[src/rtl/fetch_unit_pkg.sv]
// fetch_unit_pkg: word size, field positions, FSM encoding and
// next-PC control bundle shared by the fetch unit files.
package fetch_unit_pkg;

  localparam int WORD_W   = 16;
  localparam int OPC_HI   = 15;
  localparam int OPC_LO   = 12;
  localparam int TGT_W    = OPC_LO;
  localparam int BR_OFF_W = 8;

  typedef logic [WORD_W-1:0] word_t;

  typedef enum logic [1:0] {
    S_FETCH = 2'd0,
    S_ISSUE = 2'd1,
    S_HALT  = 2'd2
  } state_e;

  typedef struct packed {
    logic jump_reg;
    logic jump;
    logic branch;
    logic branch_taken;
  } pc_ctrl_t;

  function automatic word_t br_off(
    input logic [BR_OFF_W-1:0] off
  );
    return {{(WORD_W-BR_OFF_W){off[BR_OFF_W-1]}}, off};
  endfunction

endpackage

[src/rtl/fetch_unit_next_pc_calc.sv]
// next_pc_calc: combinational next-PC select.
// Ports: pc, tgt (inst[11:0]), ctrl, reg_target -> next_pc.
module next_pc_calc
  import fetch_unit_pkg::*;
(
  input  logic [WORD_W-1:0] pc,
  input  logic [TGT_W-1:0]  tgt,
  input  pc_ctrl_t          ctrl,
  input  logic [WORD_W-1:0] reg_target,
  output logic [WORD_W-1:0] next_pc
);

  logic [WORD_W-1:0] pc_inc;
  logic sel_reg;
  logic sel_jmp;
  logic sel_br;
  logic sel_inc;

  assign pc_inc = pc + WORD_W'(1);

  // priority folded into one-hot selects
  assign sel_reg = ctrl.jump_reg;
  assign sel_jmp = ~ctrl.jump_reg
                 & ctrl.jump;
  assign sel_br  = ~ctrl.jump_reg
                 & ~ctrl.jump
                 & ctrl.branch
                 & ctrl.branch_taken;
  assign sel_inc = ~(sel_reg
                   | sel_jmp
                   | sel_br);

  always_comb begin
    next_pc = pc_inc;
    unique case (1'b1)
      sel_reg: next_pc = reg_target;
      sel_jmp: next_pc = {pc[OPC_HI:OPC_LO],
                          tgt};
      sel_br:  next_pc = pc_inc
                 + br_off(tgt[BR_OFF_W-1:0]);
      sel_inc: next_pc = pc_inc;
      default: next_pc = pc_inc;
    endcase
  end

endmodule

[src/rtl/fetch_unit.sv]
// fetch_unit: FETCH/ISSUE/HALT instruction fetch FSM.
// Ports: clk, reset_n; mem readM/address/data/inputReady;
// issue inst/inst_valid/next_ready/pc_out; control jump,
// branch, branch_taken, HLT, jump_reg, reg_target; halted.
// Define INST_COUNT_EN to add the num_inst accept counter.
module fetch_unit
  import fetch_unit_pkg::*;
(
  input  logic              clk,
  input  logic              reset_n,
  output logic              readM,
  output logic [WORD_W-1:0] address,
  input  logic [WORD_W-1:0] data,
  input  logic              inputReady,
  output logic [WORD_W-1:0] inst,
  output logic              inst_valid,
  input  logic              next_ready,
  input  logic              jump,
  input  logic              branch,
  input  logic              HLT,
  input  logic              jump_reg,
  input  logic [WORD_W-1:0] reg_target,
  input  logic              branch_taken,
  output logic [WORD_W-1:0] pc_out,
  output logic              halted
`ifdef INST_COUNT_EN
  ,
  output logic [WORD_W-1:0] num_inst
`endif
);

  state_e            state;
  pc_ctrl_t          ctrl;
  logic [WORD_W-1:0] next_pc;
  logic              accept;

  assign ctrl.jump_reg     = jump_reg;
  assign ctrl.jump         = jump;
  assign ctrl.branch       = branch;
  assign ctrl.branch_taken = branch_taken;

  assign accept = (state == S_ISSUE)
                & next_ready;

  next_pc_calc u_npc (
    .pc         (address),
    .tgt        (inst[TGT_W-1:0]),
    .ctrl       (ctrl),
    .reg_target (reg_target),
    .next_pc    (next_pc)
  );

  // address is the PC register itself
  always_ff @(posedge clk or negedge reset_n) begin
    if (!reset_n) begin
      state      <= S_FETCH;
      readM      <= 1'b0;
      address    <= '0;
      inst       <= '0;
      pc_out     <= '0;
      inst_valid <= 1'b0;
      halted     <= 1'b0;
    end else begin
      case (state)
        S_FETCH: begin
          // readM is low only on the first
          // cycle after reset release
          if (!readM) begin
            readM <= 1'b1;
          end else if (inputReady) begin
            inst       <= data;
            pc_out     <= address;
            inst_valid <= 1'b1;
            readM      <= 1'b0;
            state      <= S_ISSUE;
          end
        end
        S_ISSUE: begin
          if (next_ready) begin
            address    <= next_pc;
            inst_valid <= 1'b0;
            if (HLT) begin
              halted <= 1'b1;
              state  <= S_HALT;
            end else begin
              readM <= 1'b1;
              state <= S_FETCH;
            end
          end
        end
        S_HALT: begin
        end
        default: begin
          readM      <= 1'b0;
          inst_valid <= 1'b0;
          state      <= S_FETCH;
        end
      endcase
    end
  end

`ifdef INST_COUNT_EN
  always_ff @(posedge clk or negedge reset_n) begin
    if (!reset_n) begin
      num_inst <= '0;
    end else if (accept) begin
      num_inst <= num_inst + WORD_W'(1);
    end
  end
`endif

endmodule

[config.mk]
export PLATFORM = ihp-sg13g2
export DESIGN_NAME = fetch_unit
export DESIGN_NICKNAME = d
export VERILOG_FILES = /design/src/rtl/fetch_unit_pkg.sv /design/src/rtl/fetch_unit_next_pc_calc.sv /design/src/rtl/fetch_unit.sv
export SDC_FILE = /design/constraint.sdc
export NUM_CORES = 1
export LEC_CHECK = 0
export ABC_AREA = 1
export BUFFER_PORTS_ARGS = -buffer_cell sg13g2_buf_2
export CAP_MARGIN = 25
export CORE_MARGIN = 25
export CORE_UTILIZATION = 58
export DETAILED_ROUTE_END_ITERATION = 10
export PLACE_DENSITY = 0.87
export SYNTH_ARGS = -nofsm -noshare
export SYNTH_HDL_FRONTEND = slang
export SYNTH_SLANG_ARGS = --single-unit
[constraint.sdc]
create_clock -name clk -period 4.4 [get_ports clk]
set_input_delay 0.22 -clock clk [delete_from_list [all_inputs] [get_ports clk]]
set_output_delay 0.22 -clock clk [all_outputs]
set_load 0.02 [all_outputs]
==> results by group, run 1 <==
STA
  • Final number of hold-violating endpoints: 0
  • Final setup TNS: 0 ps
  • Max Freq: 426 MHz
  • Final cycle utilization of the critical path: 53.3%
  • Transition time at the pin with the least slew margin: 545 ps
  • RSZ-0062 raised after global routing: no
  • Shortest clock period the worst path allows after layout: approximately 2300 ps
  • Post-Route Skew: 5.16 ps
  • Final setup vio count: 0
  • Worst Hold Slack: 147 ps
  • Final slew viol count: 0
  • Slew Limit Headroom: around 78%
  • Number of max-fanout violations in the final report: 0

Global routing
  • Largest net degree at the start of global routing: 9
  • Tot GR Track Use: 7.99%
  • Grt ovf: 0
  • Antenna violations before repair: 0
  • First-pass GRT wire length: about 20,000 um
  • Number of global-route vias before repair: 3,034

Worst setup path
  • Worst path top cell family by delay: simple AND/OR/NAND/NOR gates
  • Start point of the critical path: address[0]
  • Biggest fanout along the worst timing path: 8
  • Crit. End Element: flop
  • Cell with the biggest individual delay on the critical path: sg13g2_dfrbpq_1
  • Cell seen most often among critical-path stages: sg13g2_nor2_2
  • Arrival @ worst endpoint: 2450 ps
  • Critical path's largest stage delay: 280 ps
  • Worst path required time: 4510 ps
  • Worst r2r src: address[0]
  • Type of element launching the critical path: flop
  • CP bufs+invs: 5
  • Category of the most critical setup path: flop to flop

Floorplanning
  • Core ar.: 9250 sq um
  • I/O Pins: around 90
  • Die footprint: 22,000 sq um
  • Cell Rows: 25
  • N_taps: 0
  • Die outline width: between 100 and 150 um
  • Initial core utilization: 60.7%
  • Chip height: 148 um

Status
  • Result of the run: complete, no violations

Synthesis
  • Synth Net Count: approximately 420
  • Most frequent cell after synthesis: sg13g2_dfrbpq_1
  • Top flip-flop cell by instance count after synthesis: sg13g2_dfrbpq_1
  • Synthesized instance count: 381
  • Post-synthesis cell type count: 28
  • Area share of the largest cell type after synthesis: around 45%
  • Sequential element share of the synthesized area: a little under half
  • Synth area leader: sg13g2_dfrbpq_1
  • Number of register bits inferred by synthesis: 52
  • Average cell area after synthesis: between 10 and 15 sq um
  • Most common library cells after synthesis: sg13g2_dfrbpq_1, sg13g2_nand2_1, sg13g2_nor2_1, sg13g2_o21ai_1, sg13g2_inv_1
  • Leading post-synthesis cells by cell area: sg13g2_dfrbpq_1, sg13g2_o21ai_1, sg13g2_nand2_1, sg13g2_nor2_1, sg13g2_xnor2_1
  • Number of warnings printed during yosys synthesis: 1
  • Cell area after synthesis: 5620 sq um

Clock tree
  • TritonCTS Sinks: 52
  • Depth of the CTS H-tree: 3
  • Count of hold buffers inserted by post-cts repair: 0
  • Root buf cell: sg13g2_buf_4
  • Clock insertion delay at the later pin of the skew report: 230 ps
  • Clock tree from TritonCTS: done
  • Number of buffers added by the clock tree synthesis step: 9
  • Post-CTS Setup Bufs: 0
  • Clk pin slew, worst setup/hold paths: 50 ps
  • Post-cts sizing count: 0
  • Maximum number of buffers from clock root to sink: 2

Detailed routing
  • Vias per inst: 5.95
  • Number of vias after detailed routing: 2,933
  • Metal2 WL: 6280 um
  • Routed length on Metal4: 435 um
  • First-pass iteration count of the detailed router: 4
  • DRT iter0 DRCs: around 240
  • Routed wl Metal3: 5920 um
  • WL per Instance: 25.6 um
  • Antenna-violating nets left: 0
  • DRC viols: 0
  • Aggregate routed wire length: 12,600 um

Cells and area
  • Number of diodes added for antenna fixing: 0
  • Utilization after layout: 71.4%
  • Fraction of final layout cells sized beyond drive strength 1: 25.4%
  • Total Nets Final: 532
  • P&R area growth vs syn: 17.6%

Pwr
  • Final Total Pwr: 2.24 mW
  • Max IR drop VDD: 3.33 mV
  • Static leakage power: approximately 200 nW
  • Power density of the placed cells: 339 nW/um^2

Placement
  • Final Wtd Congestion: roughly 0.53
  • Port-buffer cells: 91
  • Post-DP HPWL: around 10,000 um

Worst hold path
  • Critical hold path startpoint: next_ready
  • Class of the tightest hold or removal check: primary input to flop

Flow run
  • Number of violations of the max-capacitance limit: 0
registers in the layout, indices dropped and copies added (netlist names):
signal and flops:
address 16, pc_out 16, inst 16, readM 1, state 2, halted 1
power breakdown:
| part | internal [mW] | switching (mW) |
|---|---|---|
| Sequential | 0.945 | 0.114 |
| Clock | 0.0781 | 0.0988 |
| Combinational | 0.385 | 0.619 |
| Total | 1.41 | 0.832 |
per-stage QoR:
stage | worst slack, ps | instance area, sq um | cells
5_1_grt | 1750 | 6600 | 493
3_5_place_dp | 2130 | 6450 | 480
3_3_place_gp | 2230 | 6450 | 480
4_1_cts | 2090 | 6600 | 493
2_1_floorplan | 2340 | 5620 | 381
6_report | 2060 | 6600 | 493
cell usage in the layout, fill, tap and decap left out:
cell type | synthesis | routed
sg13g2_buf_2 | 0 | 91
sg13g2_dfrbpq_1 | 52 | 52
sg13g2_nand2_1 | 48 | 48
sg13g2_inv_1 | 40 | 44
sg13g2_nor2_1 | 43 | 43
sg13g2_o21ai_1 | 43 | 43
sg13g2_a21oi_1 | 22 | 22
sg13g2_buf_1 | 10 | 22
sg13g2_xnor2_1 | 20 | 20
sg13g2_nand3_1 | 14 | 14
sg13g2_a22oi_1 | 11 | 11
sg13g2_mux2_1 | 11 | 11
sg13g2_a221oi_1 | 10 | 10
sg13g2_nand2_2 | 9 | 9
sg13g2_buf_4 | 2 | 9
sg13g2_a21o_1 | 8 | 8
sg13g2_nor2_2 | 7 | 7
sg13g2_nand2b_1 | 7 | 7
sg13g2_nor2b_1 | 7 | 7
sg13g2_inv_2 | 5 | 5
sg13g2_nand4_1 | 3 | 3
sg13g2_and3_1 | 1 | 1
sg13g2_nor3_2 | 1 | 1
sg13g2_and2_1 | 1 | 1
sg13g2_nand2b_2 | 1 | 1
sg13g2_nor2b_2 | 1 | 1
sg13g2_mux2_2 | 1 | 1
sg13g2_nand3b_1 | 1 | 1
path summary, 6_finish.rpt:
path | to | slack [ps] | depth (start not counted)
setup / recovery | address[15] | 2060 | 25
hold / removal | state[0] | 150 | 2
setup reg to reg | address[15] | 2060 | 25
hold reg to reg | halted | 290 | 1
max in group asynchronous | address[12] | 3440 | 4
min in group asynchronous | state[1] | 210 | 1
layer usage:
metal   global-route usage, %  part of all wire [%]  up-vias
Metal5                      0                     0        -
Metal4                      0                   3.4        0
Metal3                   13.2                    47       84
Metal2                   19.5                    50     1320
Metal1                      -                     -     1529
final cells by class:
type	count	area [sq um]
inverter	45	254
clock inverter	4	21.8
fill	444	2650
clock buffer	9	131
sequential	52	2550
timing repair buffer	113	985
multi-input combinational	270	2670
worst register-to-register path, delay by kind of cell, from the launching register on:
kind                   cells  stage delay, ps
DFF                        1             280
and+or+nand+nor           19            1660
AOI/OAI and AO/OA          1              70
buffers and inverters      5             220
kinds of logic after synthesis:
group           share of synthesized area (%)
simple gates                             21.4
compound gates                           17.0
buf+inv                                  7.17
flops                                    45.4
xor+xnor                                 5.17
mux                                      3.91
Power figures use the tool's default switching activity.
==> run 2: changes to the inputs <==
--- a/config.mk
+++ b/config.mk
@@ -9,9 +9,9 @@
 export BUFFER_PORTS_ARGS = -buffer_cell sg13g2_buf_2
 export CAP_MARGIN = 25
 export CORE_MARGIN = 25
-export CORE_UTILIZATION = 58
+export CORE_UTILIZATION = 49
 export DETAILED_ROUTE_END_ITERATION = 10
-export PLACE_DENSITY = 0.87
+export PLACE_DENSITY = 0.78
 export SYNTH_ARGS = -nofsm -noshare
 export SYNTH_HDL_FRONTEND = slang
 export SYNTH_SLANG_ARGS = --single-unit
==> constraint.sdc (replaced) <==
create_clock -name clk -period 2.05 [get_ports clk]
set_input_delay 0.1025 -clock clk [delete_from_list [all_inputs] [get_ports clk]]
set_output_delay 0.1025 -clock clk [all_outputs]
set_load 0.02 [all_outputs]
==> run 2 against run 1 <==
Net effect:
- clock power up 130%
- sequential power up 110%
- critical path type unchanged
- setup slack worse by 2200 ps
- cell count up 14%
- the flow now finishes with violations (negative setup slack)
- largest cell class unchanged
- total power up 140%
- register-to-register slack worse by 2200 ps
- die area up 12%
- core utilization down 4.9 points
- maximum frequency up 6.7%
- hold slack worse by 120 ps
==> results by group, run 2 (synthesis gave the netlist of run 1 again) <==
Cells and area
  • Utilization after layout: 66.5% (-4.9 points)
  • Fraction of final layout cells sized beyond drive strength 1: 29.1% (+3.7 points)
  • Leading cell types in the layout, fill and taps excluded: sg13g2_buf_2, sg13g2_buf_1, sg13g2_dfrbpq_1
  • Total Nets Final: 597 (+12%)
  • Most common library cell in the layout ignoring fill and taps: sg13g2_buf_2
  • Biggest regs: address x16, inst x16, pc_out x16
  • P&R area growth vs syn: 28.7%
  • FILL cells: 564 (+27%)
  • Number of diodes added for antenna fixing: 0 (unchanged)

Floorplanning
  • N_taps: 0 (unchanged)
  • Die footprint: 24,700 sq um (+12%)
  • Die outline width: 157 um (+5.8%)
  • I/O Pins: 92 (unchanged)
  • Cell Rows: 27 (+8.0%)
  • Core ar.: 10,900 sq um (+18%)
  • Chip height: 157 um (+5.8%)
  • Initial core utilization: 51.6% (-9.1 points)

Clock tree
  • Depth of the CTS H-tree: 3 (unchanged)
  • Number of buffers added by the clock tree synthesis step: 9 (unchanged)
  • Root buf cell: sg13g2_buf_4
  • Count of hold buffers inserted by post-cts repair: 0 (unchanged)
  • Clock tree from TritonCTS: done
  • Maximum number of buffers from clock root to sink: 2 (unchanged)
  • Clock insertion delay at the later pin of the skew report: 240 ps (about the same)
  • TritonCTS Sinks: 52 (unchanged)
  • Clk pin slew, worst setup/hold paths: 50 ps (about the same)

Global routing
  • Largest net degree at the start of global routing: 9 (unchanged)
  • Number of global-route vias before repair: 3,276 (+8.0%)
  • First-pass GRT wire length: 21,100 um (+6.8%)
  • Tot GR Track Use: 7.64% (-0.35 points)
  • Antenna violations before repair: 0 (unchanged)
  • Grt ovf: 0 (unchanged)

STA
  • RSZ-0062 raised after global routing: yes
  • Final slew viol count: 0 (unchanged)
  • Max Freq: 455 MHz (+6.7%)
  • Slew Limit Headroom: 84.1% (+5.9 points)
  • Final cycle utilization of the critical path: 107% (+54 points)
  • Shortest clock period the worst path allows after layout: 2200 ps (-148 ps)
  • Post-route worst setup slack: -147 ps (-2200 ps)
  • Number of max-fanout violations in the final report: 0 (unchanged)
  • Final setup vio count: 4 (+4)
  • Final number of hold-violating endpoints: 0 (unchanged)
  • Post-Route Skew: 9.40 ps (+4.24 ps)
  • Transition time at the pin with the least slew margin: 398 ps (-147 ps)

Pwr
  • Switching power as a share of total power: 38.0% (+0.90 points)
  • Power density of the placed cells: 742 nW/um^2 (+120%)
  • Proportion of power drawn by flip-flops and latches: 41.9% (-5.4 points)
  • Final Total Pwr: 5.37 mW (+140%)
  • Clock group share of total power: 7.7% (-0.2 points)
  • Design internal power: 3.32 mW (+140%)
  • Max IR drop VDD: 6.61 mV (+99%)
  • Static leakage power: 270 nW (+33%)
  • Comb power frac: 50.3% (+5.5 points)
  • Switching power: 2.04 mW (+150%)

Worst hold path
  • Class of the tightest hold or removal check: primary input to flop
  • Hold Path Stages: 2 (unchanged)

Detailed routing
  • WL per Instance: 25.2 um (-1.4%)
  • DRC viols: 0 (unchanged)
  • Routed wl Metal3: 6270 um (+6.0%)
  • Antenna-violating nets left: 0 (unchanged)
  • First-pass iteration count of the detailed router: 4 (unchanged)
  • Aggregate routed wire length: 14,200 um (+12%)
  • Highest layer used for signal routing: Metal5
  • Metal2 WL: 7000 um (+12%)
  • Vias per inst: 5.82 (-2.2%)
  • Number of vias after detailed routing: 3,264 (+11%)
  • Routed length on Metal4: 839 um (+93%)
  • DRT iter0 DRCs: 321 (+32%)

Placement
  • Port-buffer cells: 91 (unchanged)
  • Final Wtd Congestion: 0.543 (+2.4%)
  • Post-DP HPWL: 10,600 um (+1.6%)
  • Worst slack, placed: -120 ps (-2250 ps)

Worst setup path
  • Critical path's largest stage delay: 200 ps (-80 ps)
  • Arrival @ worst endpoint: 2310 ps (-140 ps)
  • Cell-by-cell trace of the critical path: buf_1, xnor2_1, nor2_2, a21oi_2, o21ai_1, nand2_1, nand2_2, nand2_2, nand2_2, inv_2, nand2_2, nand3_1, nand2_2, nand3_1, o21ai_1, nand3_1, nand2_2, nand2_2, nand2_2, nand2_2, nand2b_1, nand3_1, a21oi_1
  • Crit. End Element: flop
  • Biggest fanout along the worst timing path: 4 (-4)
  • Worst path required time: 2170 ps (-2340 ps)
  • Logic depth of the worst register-to-register path: 23 (-8.0%)
  • Category of the most critical setup path: flop to flop
  • Type of element launching the critical path: flop
  • Cell seen most often among critical-path stages: sg13g2_nand2_2
  • Cell with the biggest individual delay on the critical path: sg13g2_dfrbpq_2

Flow run
  • Number of violations of the max-capacitance limit: 0 (unchanged)

Status
  • Failing checks: negative setup slack
  • Result of the run: complete, but fails checks
run 2: cell types whose count changed in the layout (fill, tap and decap cells not counted), sizes merged:
cell and delta:
buf +68
run 2: layout make-up:
type | instances | area, sq um | area share [%]
clock buffers | 12 | 152 | 2.11
clock inverters | 4 | 21.8 | 0.301
inverters | 45 | 259 | 3.59
multi-input cells | 270 | 2750 | 38.1
flip-flops and latches | 52 | 2550 | 35.3
repair buffers | 178 | 1490 | 20.6
run 2: path summary, 6_finish.rpt:
| path | to | slack (ps) | startpoint |
|---|---|---|---|
| min | state[0] | 30 | next_ready |
| min reg2reg | halted | 290 | halted |
| max in group asynchronous | address[6] | 1380 | reset_n |
| min in group asynchronous | inst[12] | 100 | reset_n |
| max | address[14] | -150 | address[0] |
| max reg2reg | address[14] | -150 | address[0] |
run 2: worst max-delay path, delay by kind of cell, from the launching register on:
| kind | cells | cell delay [ps] |
|---|---|---|
| simple gates | 16 | 1140 |
| flops | 1 | 200 |
| compound gates | 4 | 410 |
| xor+xnor | 1 | 180 |
| buf+inv | 2 | 120 |
run 2: routing by layer:
metal | track usage (%) | vias to the layer above
Metal1 | - | 1666
Metal2 | 18.5 | 1478
Metal3 | 12.5 | 118
Metal4 | 0.188 | 2
Metal5 | 0 | -
run 2: what timing repair did:
action / 4_1_cts / 5_1_grt
resized for setup: 16 / 18
hold endpoints to repair: 0 / 0
pin swaps: 20 / 29
setup buffers: 35 / 17
endpoints found under the setup margin: 3 / 7
run 2: per-stage QoR:
step / setup TNS [ps] / hold WS [ps] / std cells / area [sq um]
floorplan: 0 / 184 / 381 / 5620
global route: -1080 / 10.3 / 561 / 7230
CTS: -55.4 / 14.1 / 550 / 7090
global placement: 0 / 264 / 499 / 6600
finish: -301 / 27.0 / 561 / 7230
detailed placement: -227 / 278 / 499 / 6600
run 2: power groups by stage:
stage                     registers, mW  logic, mW  clock network, mW
final                              2.25       2.70              0.415
after global routing               2.30       2.96              0.465
after CTS                          2.25       2.49              0.423
after detailed placement           2.27       2.25                  0
after global placement             2.25       2.19                  0
after floorplan                    2.50       1.24                  0
==> run 3: changes to the inputs <==
--- a/config.mk
+++ b/config.mk
@@ -5,13 +5,13 @@
 export SDC_FILE = /design/constraint.sdc
 export NUM_CORES = 1
 export LEC_CHECK = 0
-export ABC_AREA = 1
 export BUFFER_PORTS_ARGS = -buffer_cell sg13g2_buf_2
 export CAP_MARGIN = 25
 export CORE_MARGIN = 25
-export CORE_UTILIZATION = 49
+export CORE_UTILIZATION = 50
 export DETAILED_ROUTE_END_ITERATION = 10
 export PLACE_DENSITY = 0.78
 export SYNTH_ARGS = -nofsm -noshare
 export SYNTH_HDL_FRONTEND = slang
 export SYNTH_SLANG_ARGS = --single-unit
+export TNS_END_PERCENT = 20
==> run 3 against run 2 <==
Net effect:
- the flow now finishes without violations
- core utilization shrank 5.7 points
- total power fell by 66%
- design area increased by 4.4%
- cell count increased by 0.71%
- highest routed layer is now Metal4
- clock-buffer cell count fell by 3
- sequential cell count unchanged
- largest cell class unchanged
==> results by group, run 3 <==
Status
  • Result of the run: complete, no violations

Placement
  • Post-DP HPWL: 12,400 um (+17%)
  • Final Wtd Congestion: 0.524 (-3.5%)
  • Port-buffer cells: 91 (unchanged)
  • Placed cells: 540 (+8.2%)

STA
  • Final cycle utilization of the critical path: 96.3% (-11 points)
  • Final setup vio count: 0 (-4)
  • Number of max-fanout violations in the final report: 0 (unchanged)
  • Slew Limit Headroom: 86.2% (+2.1 points)
  • Final slew viol count: 0 (unchanged)
  • Final number of hold-violating endpoints: 0 (unchanged)
  • Final setup TNS: 0 ps (+301 ps)
  • Max Freq: 506 MHz (+11%)
  • Post-Route Skew: 9.62 ps (+0.220 ps)
  • Shortest clock period the worst path allows after layout: 1970 ps (-222 ps)
  • Worst Hold Slack: 21.5 ps (-5.54 ps)
  • RSZ-0062 raised after global routing: yes
  • Transition time at the pin with the least slew margin: 345 ps (-52.5 ps)

Floorplanning
  • I/O Pins: 92 (unchanged)
  • Die footprint: 26,900 sq um (+9.2%)
  • Chip height: 164 um (+4.5%)
  • Cell Rows: 29 (+7.4%)
  • N_taps: 0 (unchanged)
  • Die outline width: 164 um (+4.5%)
  • Initial core utilization: 52.4% (+0.81 points)
  • Core ar.: 12,400 sq um (+14%)

Clock tree
  • TritonCTS Sinks: 52 (unchanged)
  • Number of buffers added by the clock tree synthesis step: 9 (unchanged)
  • Clk pin slew, worst setup/hold paths: 60 ps (about the same)
  • Maximum number of buffers from clock root to sink: 2 (unchanged)
  • Count of hold buffers inserted by post-cts repair: 0 (unchanged)
  • Root buf cell: sg13g2_buf_4
  • Depth of the CTS H-tree: 3 (unchanged)
  • Clock insertion delay at the later pin of the skew report: 240 ps (about the same)
  • Clock tree from TritonCTS: done

Worst setup path
  • Biggest fanout along the worst timing path: 7 (+3)
  • CP bufs+invs: 1 (-1)
  • Worst path top cell family by delay: simple AND/OR/NAND/NOR gates
  • Category of the most critical setup path: flop to flop
  • Critical path's largest stage delay: 230 ps (+30 ps)
  • Worst path required time: 2170 ps (about the same)
  • Crit. End Element: flop
  • Cell-by-cell trace of the critical path: and4_2, buf_1, nand4_1, nor2_1, xnor2_1, nor2_1, nand4_1, or4_1, a21oi_1, xnor2_1, o21ai_1
  • Type of element launching the critical path: flop
  • Reg2Reg Setup Slack: 80 ps (+220 ps)
  • Arrival @ worst endpoint: 2090 ps (-220 ps)
  • Cell with the biggest individual delay on the critical path: sg13g2_dfrbpq_2

Pwr
  • Static leakage power: 339 nW (+26%)
  • Power density of the placed cells: 244 nW/um^2 (-67%)
  • Proportion of power drawn by flip-flops and latches: 73.1% (+31 points)
  • Design internal power: 1.55 mW (-53%)
  • Comb power frac: 4.7% (-46 points)
  • Switching power as a share of total power: 15.8% (-22 points)
  • Clock group share of total power: 22.2% (+15 points)
  • Final Total Pwr: 1.84 mW (-66%)
  • Max IR drop VDD: 3.46 mV (-48%)
  • Switching power: 0.291 mW (-86%)

Synthesis
  • Sequential element share of the synthesized area: 39.1% (-6.2 points)
  • Synth Net Count: 482 (+14%)
  • Number of warnings printed during yosys synthesis: 1 (unchanged)
  • Most frequent cell after synthesis: sg13g2_o21ai_1
  • Synthesized instance count: 441 (+16%)
  • Cell area after synthesis: 6510 sq um (+16%)
  • Synth area leader: sg13g2_dfrbpq_1
  • Top flip-flop cell by instance count after synthesis: sg13g2_dfrbpq_1
  • Most common library cells after synthesis: sg13g2_o21ai_1, sg13g2_dfrbpq_1, sg13g2_nand2_1, sg13g2_buf_1, sg13g2_mux2_1
  • Number of register bits inferred by synthesis: 52 (unchanged)
  • Area share of the largest cell type after synthesis: 39.1% (-6.2 points)
  • Post-synthesis cell type count: 31 (+11%)
  • Leading post-synthesis cells by cell area: sg13g2_dfrbpq_1, sg13g2_mux2_1, sg13g2_o21ai_1, sg13g2_nand2_1, sg13g2_a21oi_1
  • Average cell area after synthesis: 14.8 sq um (+0.18%)

Detailed routing
  • Antenna-violating nets left: 0 (unchanged)
  • Routed length on Metal4: 837 um (-0.24%)
  • WL per Instance: 27.7 um (+9.8%)
  • Number of vias after detailed routing: 3,639 (+11%)
  • Metal2 WL: 8020 um (+15%)
  • First-pass iteration count of the detailed router: 5 (+1)
  • Routed wl Metal3: 6800 um (+8.3%)
  • Vias per inst: 6.44 (+11%)
  • DRC viols: 0 (unchanged)
  • DRT iter0 DRCs: 325 (+1.2%)
  • Aggregate routed wire length: 15,700 um (+11%)

Cells and area
  • Total Nets Final: 604 (+1.2%)
  • Number of non-filler instances in the completed layout: 565 (+0.71%)
  • Fraction of final layout cells sized beyond drive strength 1: 19.6% (-9.4 points)
  • Biggest regs: address x16, inst x16, pc_out x16
  • P&R area growth vs syn: 15.9%
  • Number of diodes added for antenna fixing: 0 (unchanged)
  • Most common library cell in the layout ignoring fill and taps: sg13g2_buf_2
  • Leading cell types in the layout, fill and taps excluded: sg13g2_buf_2, sg13g2_buf_1, sg13g2_o21ai_1

Global routing
  • Largest net degree at the start of global routing: 9 (unchanged)
  • Antenna violations before repair: 0 (unchanged)
  • Tot GR Track Use: 7.86% (+0.22 points)
  • Grt Metal3 use: 12.0% (-0.49 points)
  • Routing usage on Metal4: 0.204% (+0.017 points)
  • Grt ovf: 0 (unchanged)
  • First-pass GRT wire length: 24,000 um (+14%)
  • GRT Metal2 Usage: 20.1% (+1.6 points)
  • Most congested layer reported by global routing: Metal2
  • Number of global-route vias before repair: 3,635 (+11%)

Flow run
  • Number of violations of the max-capacitance limit: 0 (unchanged)

Worst hold path
  • Class of the tightest hold or removal check: primary input to flop
## run 3: final timing paths
kind | startpoint | end | cells past startpoint
setup reg to reg | address[0] | address[15] | 11
max in group asynchronous | reset_n | pc_out[0] | 3
hold reg to reg | pc_out[1] | pc_out[1] | 2
setup / recovery | address[0] | address[15] | 11
min in group asynchronous | reset_n | inst[14] | 1
hold / removal | data[3] | inst[3] | 3
## run 3: worst register-to-register path: stages, from the launching register on
cell and delay (ps):
sg13g2_dfrbpq_2 230, sg13g2_and4_2 230, sg13g2_buf_1 100, sg13g2_nand4_1 190
sg13g2_nor2_1 110, sg13g2_xnor2_1 100, sg13g2_nor2_1 180, sg13g2_nand4_1 210
sg13g2_or4_1 230, sg13g2_a21oi_1 100, sg13g2_xnor2_1 90, sg13g2_o21ai_1 90
## run 3: power by group through the flow
stage / clock [mW] / sequential [mW] / combinational [mW]
after floorplan: 0 / 1.37 / 0.0308
after detailed placement: 0 / 1.36 / 0.0866
after global placement: 0 / 1.36 / 0.0846
final: 0.408 / 1.34 / 0.0871
after global routing: 0.450 / 1.34 / 0.0961
after CTS: 0.415 / 1.34 / 0.0867
## run 3: logic make-up after synthesis
family	share of synthesized area, %
buffers and inverters	7.94
multiplexers	8.08
XOR/XNOR	4.90
flip-flops	39.1
AND/OR/NAND/NOR	23.6
AO/OA/AOI/OAI	16.4
## run 3: final cells by class
class                      count  area [sq um]
clock buffer                   9           131
timing repair buffer         154          1300
inverter                      16          87.1
multi-input combinational    330          3450
fill                         694          4870
clock inverter                 4          21.8
sequential                    52          2550
## run 3: through the flow
| step | util (%) | setup WS (ps) | instance area, sq um |
|---|---|---|---|
| detailed placement | 58.6 | 24.9 | 7280 |
| global placement | 58.6 | 91.6 | 7280 |
| finish | 60.8 | 75.2 | 7540 |
| global route | 60.8 | -60.3 | 7540 |
| CTS | 59.9 | 23.4 | 7440 |
| floorplan | - | 134 | 6510 |
## run 3: repair_timing
action,CTS,global route
pin swaps,1,9
endpoints found under the hold margin,0,0
gates resized for setup,0,8
setup buffers,1,11
setup endpoints to repair,1,8
## run 3: routing by layer
metal	share of wire [%]	vias up
Metal5	0	-
Metal4	5.3	0
Metal3	43	177
Metal2	51	1649
Metal1	-	1813
